**config.mk**
```make
export PLATFORM = asap7
export DESIGN_NAME = bldc_commutation_controller
export DESIGN_NICKNAME = d
export VERILOG_FILES = /design/src/rtl/bldc_commutation_controller.sv
export SDC_FILE = /design/constraint.sdc
export NUM_CORES = 1
export LEC_CHECK = 0
export BUFFER_PORTS_ARGS = -buffer_cell BUFx2_ASAP7_75t_R
export CAP_MARGIN = 20
export CORE_AREA = 1 1 13.7 13.9
export CORNER = WC
export CTS_CLUSTER_SIZE = 14
export DETAILED_ROUTE_END_ITERATION = 10
export DIE_AREA = 0 0 14.7 14.9
export PLACE_DENSITY = 0.71
export SLEW_MARGIN = 40
export SYNTH_ARGS = -nofsm -noshare
export SYNTH_HDL_FRONTEND = slang
export SYNTH_SLANG_ARGS = --single-unit
```
**constraint.sdc**
```tcl
# times in ps, capacitances in fF
create_clock -name sys_clk -period 1900 [get_ports sys_clk]
set_input_delay 285 -clock sys_clk [delete_from_list [all_inputs] [get_ports sys_clk]]
set_output_delay 285 -clock sys_clk [all_outputs]
set_load 1 [all_outputs]
```
**src/rtl/bldc_commutation_controller.sv**
```systemverilog
// Six-step BLDC commutation: hall sector + direction -> dead-timed, PWM-gated bridge pattern with
// sticky invalid-hall/stall faults. Optional brake via `BLDC_COMMUTATION_BRAKE_EN. direction_cmd: 01 CW, 10 CCW, else coast.
module bldc_commutation_controller #(
    parameter int clk_freq_hz        = 27_000_000,
    parameter int dead_time_ticks    = 27,
    parameter int invalid_hall_ticks = 270,
    parameter int stall_ms           = 500,
    parameter int timer_width        = 32
) (
    input  logic       sys_clk,
    input  logic       reset_n,
    input  logic       enable,
    input  logic [1:0] direction_cmd,
    input  logic [2:0] sector,
    input  logic       pwm,
    input  logic       brake,
    output logic [2:0] gate_hi,
    output logic [2:0] gate_lo,
    output logic [2:0] state,
    output logic       fault_invalid_hall,
    output logic       fault_stall
);
    localparam logic [1:0]             DIR_CW    = 2'b01;
    localparam logic [1:0]             DIR_CCW   = 2'b10;
    localparam logic [timer_width-1:0] DT_LAST   = timer_width'(dead_time_ticks - 1);
    localparam logic [timer_width-1:0] INV_LIM   = timer_width'(invalid_hall_ticks);
    localparam logic [timer_width-1:0] STALL_LIM = timer_width'(clk_freq_hz / 1000 * stall_ms);
    localparam logic [timer_width-1:0] CNT_MAX   = '1;
    // Patterns are packed {lo[2:0], hi[2:0]}
    localparam logic [5:0]             PAT_OFF   = 6'b000_000;
    localparam logic [5:0]             PAT_BRAKE = 6'b111_000;

    typedef enum logic [2:0] {
        S_IDLE  = 3'd0,
        S_DEAD  = 3'd1,
        S_RUN   = 3'd2,
        S_BRAKE = 3'd3,
        S_FAULT = 3'd4
    } state_t;

    state_t                 state_q, state_d;
    logic [5:0]             tgt_q, tgt_d, target;
    logic [timer_width-1:0] dcnt_q, dcnt_d, inv_cnt_q, inv_cnt_d, stall_cnt_q, stall_cnt_d;
    logic [2:0]             sector_prev_q, hi_q, hi_d, lo_q, lo_d, ccw_idx;
    logic                   fi_q, fi_d, fs_q, fs_d, inv_hit, stall_hit, brake_req;

    function automatic logic [5:0] cw_pat(input logic [2:0] s);
        case (s)
            3'd0:    cw_pat = {3'b010, 3'b001};
            3'd1:    cw_pat = {3'b100, 3'b001};
            3'd2:    cw_pat = {3'b100, 3'b010};
            3'd3:    cw_pat = {3'b001, 3'b010};
            3'd4:    cw_pat = {3'b001, 3'b100};
            3'd5:    cw_pat = {3'b010, 3'b100};
            default: cw_pat = PAT_OFF;
        endcase
    endfunction

    function automatic logic [timer_width-1:0] sat_inc(input logic [timer_width-1:0] v);
        return (v == CNT_MAX) ? v : v + timer_width'(1);
    endfunction

`ifdef BLDC_COMMUTATION_BRAKE_EN
    assign brake_req = brake;
`else
    assign brake_req = brake & 1'b0;
`endif

    assign ccw_idx = (sector >= 3'd3) ? sector - 3'd3 : sector + 3'd3;

    always_comb begin
        target = PAT_OFF;
        if (enable) begin
            if (brake_req)
                target = PAT_BRAKE;
            else if (sector <= 3'd5 && direction_cmd == DIR_CW)
                target = cw_pat(sector);
            else if (sector <= 3'd5 && direction_cmd == DIR_CCW)
                target = cw_pat(ccw_idx);
        end
    end

    assign inv_cnt_d   = (enable && sector == 3'd7) ? sat_inc(inv_cnt_q) : '0;
    assign stall_cnt_d = (state_q == S_RUN && sector == sector_prev_q) ? sat_inc(stall_cnt_q) : '0;
    assign inv_hit     = enable && sector == 3'd7 && inv_cnt_d >= INV_LIM;
    assign stall_hit   = stall_cnt_d > STALL_LIM;

    always_comb begin
        state_d = state_q;
        tgt_d   = tgt_q;
        dcnt_d  = dcnt_q;
        fi_d    = fi_q;
        fs_d    = fs_q;
        if (state_q == S_FAULT) begin
            if (!enable) begin
                state_d = S_IDLE;
                fi_d    = 1'b0;
                fs_d    = 1'b0;
            end
        end else if (inv_hit || stall_hit) begin
            state_d = S_FAULT;
            tgt_d   = PAT_OFF;
            dcnt_d  = '0;
            fi_d    = fi_q | inv_hit;
            fs_d    = fs_q | stall_hit;
        end else begin
            case (state_q)
                S_IDLE: if (target != PAT_OFF) begin
                    state_d = S_DEAD;
                    tgt_d   = target;
                    dcnt_d  = '0;
                end
                // A target change mid dead time restarts the full dead interval
                S_DEAD: if (target != tgt_q) begin
                    tgt_d  = target;
                    dcnt_d = '0;
                end else if (dcnt_q >= DT_LAST) begin
                    dcnt_d = '0;
                    if (tgt_q == PAT_OFF)        state_d = S_IDLE;
                    else if (tgt_q == PAT_BRAKE) state_d = S_BRAKE;
                    else                         state_d = S_RUN;
                end else begin
                    dcnt_d = sat_inc(dcnt_q);
                end
                S_RUN, S_BRAKE: if (target != tgt_q) begin
                    state_d = S_DEAD;
                    tgt_d   = target;
                    dcnt_d  = '0;
                end
                default: state_d = S_IDLE;
            endcase
        end
    end

    // Gates follow the next state so only RUN/BRAKE ever drive; hi is masked by lo as a last guard
    always_comb begin
        hi_d = 3'b000;
        lo_d = 3'b000;
        if (state_d == S_RUN) begin
            lo_d = tgt_d[5:3];
            hi_d = tgt_d[2:0] & {3{pwm}} & ~tgt_d[5:3];
        end else if (state_d == S_BRAKE) begin
            lo_d = 3'b111;
        end
    end

    always_ff @(posedge sys_clk or negedge reset_n) begin
        if (!reset_n) begin
            state_q       <= S_IDLE;
            tgt_q         <= PAT_OFF;
            dcnt_q        <= '0;
            inv_cnt_q     <= '0;
            stall_cnt_q   <= '0;
            sector_prev_q <= 3'd0;
            hi_q          <= 3'b000;
            lo_q          <= 3'b000;
            fi_q          <= 1'b0;
            fs_q          <= 1'b0;
        end else begin
            state_q       <= state_d;
            tgt_q         <= tgt_d;
            dcnt_q        <= dcnt_d;
            inv_cnt_q     <= inv_cnt_d;
            stall_cnt_q   <= stall_cnt_d;
            sector_prev_q <= sector;
            hi_q          <= hi_d;
            lo_q          <= lo_d;
            fi_q          <= fi_d;
            fs_q          <= fs_d;
        end
    end

    assign gate_hi            = hi_q;
    assign gate_lo            = lo_q;
    assign state              = state_q;
    assign fault_invalid_hall = fi_q;
    assign fault_stall        = fs_q;
endmodule

```
==> results of run 1 <==
-- sequential cells by signal, summed over array words and instances (netlist names) --
name / count
inv_cnt_q: 32
stall_cnt_q: 32
tgt_q: 6
dcnt_q: 5
gate_hi: 3
gate_lo: 3
sector_prev_q: 3
state: 3
fault_invalid_hall: 1
fault_stall: 1
-- through the flow --
| step | util, % | area, um^2 | worst slack [ps] |
|---|---|---|---|
| 6_report | 59.3 | 95.0 | 902 |
| 3_3_place_gp | 56.9 | 91.3 | 900 |
| 5_1_grt | 59.3 | 95.0 | 881 |
| 3_5_place_dp | 58.0 | 93.0 | 863 |
| 2_1_floorplan | - | 89.9 | 1014 |
| 4_1_cts | 59.2 | 94.9 | 909 |
-- cell usage in the layout, fill, tap and decap left out, drive strengths merged, types with 23 or more instances in the layout --
master / synthesis / final
OR4: 44 / 44
OR3: 52 / 52
OA21: 45 / 45
AND3: 23 / 23
NOR2: 27 / 27
AO21: 25 / 25
BUF: 37 / 51
INV: 39 / 40
AND2: 31 / 31
DFFASRHQN: 89 / 89
TIEHI: 1 / 89
OAI21: 24 / 24
-- layout make-up --
class / instances / area, um^2
repair buffers: 37 / 3.50
fillers: 835 / 65.3
tie cells: 89 / 3.89
clock buffers: 14 / 1.75
well taps: 94 / 2.74
clock inverters: 1 / 0.0729
inverters: 39 / 1.71
multi-input cells: 434 / 47.6
flip-flops and latches: 89 / 33.7
-- worst paths after layout --
path	from	endpoint	cells after the start
worst max-delay path	stall_cnt_q[0]	gate_hi[0]	12
worst min-delay path	fault_stall	fault_stall	1
worst max register to register	stall_cnt_q[0]	gate_hi[0]	12
worst min register to register	fault_stall	fault_stall	1
max in group asynchronous	reset_n	inv_cnt_q[24]	3
min in group asynchronous	reset_n	gate_lo[2]	1
-- power groups by stage --
stage	clock, W	combinational [W]	sequential, W
3_5_place_dp	0	0.0000106	0.0000277
5_1_grt	0.0000290	0.0000112	0.0000269
2_1_floorplan	0	0.00000840	0.0000275
6_report	0.0000274	0.0000106	0.0000269
3_3_place_gp	0	0.00000995	0.0000276
4_1_cts	0.0000279	0.0000106	0.0000269
-- per-layer routing --
metal / global-route usage (%) / wire [um] / vias up
M1: - / - / 2259
M2: 19.9 / 576 / 3358
M3: 18.0 / 802 / 291
M4: 1.86 / 110 / 34
M5: 2.23 / 30 / 0
M6: 0 / 0 / 0
M7: 0 / 0 / -
-- critical path, delay by kind of cell (launching register included) --
family	cells	cell delay, ps
AOI/OAI and AO/OA	3	170
buffers and inverters	2	86
DFF	1	127
and+or+nand+nor	7	580
-- cells by family (layout without fill, tap and decap cells) --
family / Yosys count / in the layout / synth area share, %
and+or+nand+nor: 250 / 250 / 27.7
xor gates and xnor gates: 39 / 39 / 7.27
AOI/OAI and AO/OA: 145 / 145 / 20.3
DFF: 89 / 89 / 39.2
other: 1 / 89 / 0.0508
buffers and inverters: 76 / 91 / 5.39
==> results.sh, run 1 <==
export IMPL_grt_pass1_vias=5505
export IMPL_fin_cells=797
export IMPL_cpMostUsedCell="OR4x1"
export IMPL_fin_hold_ws_ps=85.6
export IMPL_vias=5942
export IMPL_synth_seq_cells=89
export IMPL_async_reset_ff_share_pct=100
export IMPL_clock_power_share_pct=42.2
export IMPL_rows=47
export IMPL_cts_htree_levels=3
export IMPL_vias_per_cell=7.46
export IMPL_synthDistinctLibCells=32
export IMPL_pwr_share_seq_pct=41.4
export IMPL_cts_hold_fix_buffers=0
export IMPL_swShare_pct=31.2
export IMPL_drc_errors=0
export IMPL_wire_per_inst_um=1.91
export IMPL_grt_usage_pct=8.63
export IMPL_area_growth_syn_to_layout_pct=10.4
export IMPL_reg2reg_slack_ps=902
export IMPL_drt_wl_total_um=1520
export IMPL_cts_repair_resized=0
export IMPL_setup_viol=0
export IMPL_setup_tns_ps=0
export IMPL_core_um2=160
export IMPL_worstPathArrival_ps=1066
export IMPL_dpl_hpwl_um=1150
export IMPL_final_setup_skew_ps=7.90
export IMPL_drv_cap=0
export IMPL_die_h_um=14.9
export IMPL_syn_avg_cell_area_um2=0.143
export IMPL_synthesis_area_um2=86.1
export IMPL_p_sw_w=0.0000203
export IMPL_clk_pin_slew_ps=39
export IMPL_grt_overflow=0
export IMPL_period_minus_slack_ps=998
export IMPL_combPwrFrac_pct=16.4
export IMPL_fin_crit_sh_pct=52.5
export IMPL_cp_max_fo=16
export IMPL_seq_area_frac_synth_pct=39.2
export IMPL_synthTopCellsByCount="DFFASRHQNx1, OR3x1, OA21x2"
export IMPL_p_int_w=0.0000436
export IMPL_start_util_pct=53.7
export IMPL_crit_type="reg -> reg"
export IMPL_maxSlewViolCount=0
export IMPL_synth_top_flop_cell="DFFASRHQNx1"
export IMPL_ir_drop_uv=278
export IMPL_grt_max_degree=35
export IMPL_cts_tree="done"
export IMPL_portBuffers=19
export IMPL_hp_class="reg -> reg"
export IMPL_crit_path_max_incr_delay_ps=137
export IMPL_ant_nets=0
export IMPL_yosys_area_top_type="DFFASRHQNx1"
export IMPL_clock_latency_ps=96
export IMPL_crit_path_cell_trace="OR5x1, OR4x1, OR3x1, BUFx3, BUFx3, OA31x2, OR4x1, OR4x1, NOR3x1, OA21x2, AND5x1, OA211x2"
export IMPL_synth_top_area_share_pct=39.2
export IMPL_dp_cells=780
export IMPL_grt_pass1_wl_um=2530
export IMPL_postCtsSetupBuffers=0
export IMPL_dieArea_um2=219
export IMPL_critical_path_slowest_cell="OR5x1"
export IMPL_cts_made_buffers=9
export IMPL_tightest_slew_ps=188
export IMPL_status="finished clean"
export IMPL_synthMostInstantiatedCell="DFFASRHQNx1"
export IMPL_nets=709
export IMPL_max_freq_mhz=1000
export IMPL_drtIter0Drc=168
export IMPL_slew_headroom_pct=41.2
export IMPL_hold_violations=0
export IMPL_power_w=0.0000649
export IMPL_layout_drive_gt1_share_pct=29.4
export IMPL_die_w_um=14.7
export IMPL_start_kind="flip-flop"
export IMPL_rsz0062_at_grt="false"
export IMPL_drt_pass1_iter_count=4
export IMPL_diodes=0
export IMPL_crit_path_end_kind="flip-flop"
export IMPL_clock_sinks=89
export IMPL_gp_congestion=0.590
export IMPL_worstPathRequired_ps=1967
export IMPL_yosys_warnings=1
export IMPL_p_per_area_nw_per_um2=683
export IMPL_cellLeakagePower_nw=1030
export IMPL_clock_root_buffer="BUFx4"
export IMPL_synth_cells=600
export IMPL_clockBufferDepth=2
export IMPL_ios=21
export IMPL_ys_top_cells_by_area="DFFASRHQNx1, OA21x2, OR3x1"
Note: power is estimated with default switching activity, not from simulation.
==> inputs of run 2 (changes only) <==
- ABC_AREA: unset -> 1
- CORE_AREA: 1 1 13.7 13.9 -> 1 1 15.3 15.5
- DIE_AREA: 0 0 14.7 14.9 -> 0 0 16.3 16.5
- clock period: 1900 -> 962 ps (I/O delays scaled with it)
==> results.sh, run 2 <==
export IMPL_status="finished clean"
export IMPL_nFillCells=1149
export IMPL_gr_usage_m3_pct=19.5
export IMPL_reg2reg_slack_ps=78
export IMPL_synthAdderAreaFrac_pct=0
export IMPL_worstPathArrival_ps=960
export IMPL_cp_max_fo=17
export IMPL_die_h_um=16.5
export IMPL_cts_tree="done"
export IMPL_postCtsSetupBuffers=0
export IMPL_setup_tns_ps=0
export IMPL_tightest_slew_ps=147
export IMPL_layout_commonest_cell="NAND2x1"
export IMPL_synthDistinctLibCells=35
export IMPL_vias_per_cell=6.51
export IMPL_crit_type="reg -> reg"
export IMPL_synth_compound_area_share_pct=17.8
export IMPL_start_kind="flip-flop"
export IMPL_hp_class="in -> async"
export IMPL_yosys_warnings=1
export IMPL_dpl_hpwl_um=1520
export IMPL_cts_htree_levels=3
export IMPL_synth_top_area_share_pct=30.6
export IMPL_portBuffers=19
export IMPL_max_freq_mhz=1130
export IMPL_synthTopCellsByCount="NAND2x1, NOR2x1, INVx1"
export IMPL_drv_cap=0
export IMPL_grt_pass1_vias=6820
export IMPL_clock_latency_ps=102
export IMPL_critPathCapture="gate_hi[2]"
export IMPL_area_growth_syn_to_layout_pct=10.3
export IMPL_clockBufferDepth=2
export IMPL_maxSlewViolCount=0
export IMPL_ir_drop_uv=661
export IMPL_ant_nets=0
export IMPL_p_per_area_nw_per_um2=1180
export IMPL_worstSetupStartpoint="stall_cnt_q[4]"
export IMPL_synth_comb_area_leader="simple AND/OR/NAND/NOR gates"
export IMPL_crit_path_cell_trace="NOR2x2, NAND2x1, NOR2x2, NAND2x2, NOR2x2, INVx5, OAI21x1, NAND2x1, NOR2x2, NAND3x1, NOR3x1, OAI21x1, NOR2x1, AOI21x1, NAND2x1, NOR2x2"
export IMPL_layout_common_cells="NAND2x1, NOR2x1, INVx1, DFFASRHQNx1, TIEHIx1"
export IMPL_reg_top3="inv_cnt_q x32, stall_cnt_q x32, tgt_q x6"
export IMPL_grt_usage_pct=9.08
export IMPL_start_util_pct=54.0
export IMPL_setup_viol=0
export IMPL_nets=1025
export IMPL_grt_use_m4_pct=1.33
export IMPL_final_setup_skew_ps=11.0
export IMPL_cellLeakagePower_nw=1190
export IMPL_yosys_area_top_type="DFFASRHQNx1"
export IMPL_grt_pass1_wl_um=3170
export IMPL_ios=21
export IMPL_cts_repair_resized=0
export IMPL_hold_violations=0
export IMPL_diodes=0
export IMPL_wire_per_inst_um=1.70
export IMPL_syn_avg_cell_area_um2=0.123
export IMPL_gp_congestion=0.578
export IMPL_ys_top_cells_by_area="DFFASRHQNx1, NAND2x1, NOR2x1"
export IMPL_die_w_um=16.3
export IMPL_cts_made_buffers=9
export IMPL_synth_cells=898
export IMPL_grt_overflow=0
export IMPL_cpMostUsedCell="NOR2x2"
export IMPL_rows=53
export IMPL_synth_top_flop_cell="DFFASRHQNx1"
export IMPL_period_minus_slack_ps=884
export IMPL_path_delay_family="simple AND/OR/NAND/NOR gates"
export IMPL_synthMostInstantiatedCell="NAND2x1"
export IMPL_reg2reg_depth=16
export IMPL_fin_crit_sh_pct=91.8
export IMPL_dieArea_um2=269
export IMPL_rsz0062_at_grt="false"
export IMPL_clock_sinks=89
export IMPL_drt_wl_total_um=1910
export IMPL_async_reset_ff_share_pct=100
export IMPL_crit_cells=16
export IMPL_synthesis_area_um2=110
export IMPL_slew_headroom_pct=54.2
export IMPL_fin_util_pct=59.5
export IMPL_rr_startpoint="stall_cnt_q[4]"
export IMPL_layout_drive_gt1_share_pct=14.4
export IMPL_path_buf_inv=1
export IMPL_synth_xor_area_share_pct=3.79
export IMPL_grt_max_degree=62
export IMPL_worstPathRequired_ps=1038
export IMPL_vias=7327
export IMPL_drt_pass1_iter_count=4
export IMPL_drc_errors=0
export IMPL_clock_root_buffer="BUFx4"
export IMPL_grt_busiest_layer="M2"
export IMPL_m2_usage_pct=21.1
export IMPL_critical_path_slowest_cell="DFFASRHQNx1"
export IMPL_yosys_area_share_simple_pct=40.3
export IMPL_synth_seq_cells=89
export IMPL_seq_area_frac_synth_pct=30.6
export IMPL_crit_path_max_incr_delay_ps=128
export IMPL_core_um2=204
export IMPL_crit_path_end_kind="flip-flop"
export IMPL_drtIter0Drc=160
export IMPL_clk_pin_slew_ps=47
export IMPL_cts_hold_fix_buffers=0
export IMPL_worst_r2r_endpoint="gate_hi[2]"
## run 2: cells by family (layout without fill, tap and decap cells)
group / after synthesis / after routing
and+or+nand+nor: 459 / 459
AOI/OAI and AO/OA: 169 / 169
buffers and inverters: 154 / 188
DFF: 89 / 89
xor gates and xnor gates: 26 / 26
other: 1 / 89
## run 2: cell type report
cell class / instances / area [um^2] / share of cell area (%)
tap: 106 / 3.09 / 2.54
multi-input combinational: 654 / 68.2 / 56.2
inverter: 135 / 5.99 / 4.93
tie: 89 / 3.89 / 3.20
clock inverter: 7 / 1.82 / 1.50
timing repair buffer: 37 / 3.81 / 3.13
clock buffer: 9 / 0.919 / 0.756
sequential: 89 / 33.7 / 27.8
## run 2: stage by stage
step | total power (W) | cells | hold slack [ps] | instance area (um^2) | worst slack, ps
2_1_floorplan | 0.0000843 | 986 | 79.4 | 114 | 199
5_1_grt | 0.000149 | 1126 | 27.0 | 121 | 35.1
3_5_place_dp | 0.0000905 | 1104 | 82.7 | 118 | 55.1
3_3_place_gp | 0.0000898 | 1099 | 83.0 | 117 | 62.9
6_report | 0.000143 | 1126 | 35.8 | 121 | 78.5
4_1_cts | 0.000144 | 1120 | 46.2 | 120 | 77.6
## run 2: worst min path at each step
stage	startpoint	end	cells past startpoint
2_1_floorplan	dcnt_q[4]	dcnt_q[4]	1
3_3_place_gp	dcnt_q[4]	dcnt_q[4]	1
3_5_place_dp	dcnt_q[4]	dcnt_q[4]	1
4_1_cts	sector[0]	sector_prev_q[0]	1
5_1_grt	reset_n	inv_cnt_q[9]	1
6_report	reset_n	inv_cnt_q[9]	1
## run 2: metal layers
metal  wire length [um]  vias to the layer above
M2                  775                     4116
M5                   39                        0
M7                    0                        -
M1                    -                     2936
M4                  105                       33
M3                  990                      242
M6                    0                        0
## run 2: report_power, final
group          internal [W]  switching (W)  total [W]
Clock             0.0000179      0.0000357  0.0000537
Combinational     0.0000123      0.0000216  0.0000348
Sequential        0.0000520     0.00000268  0.0000548
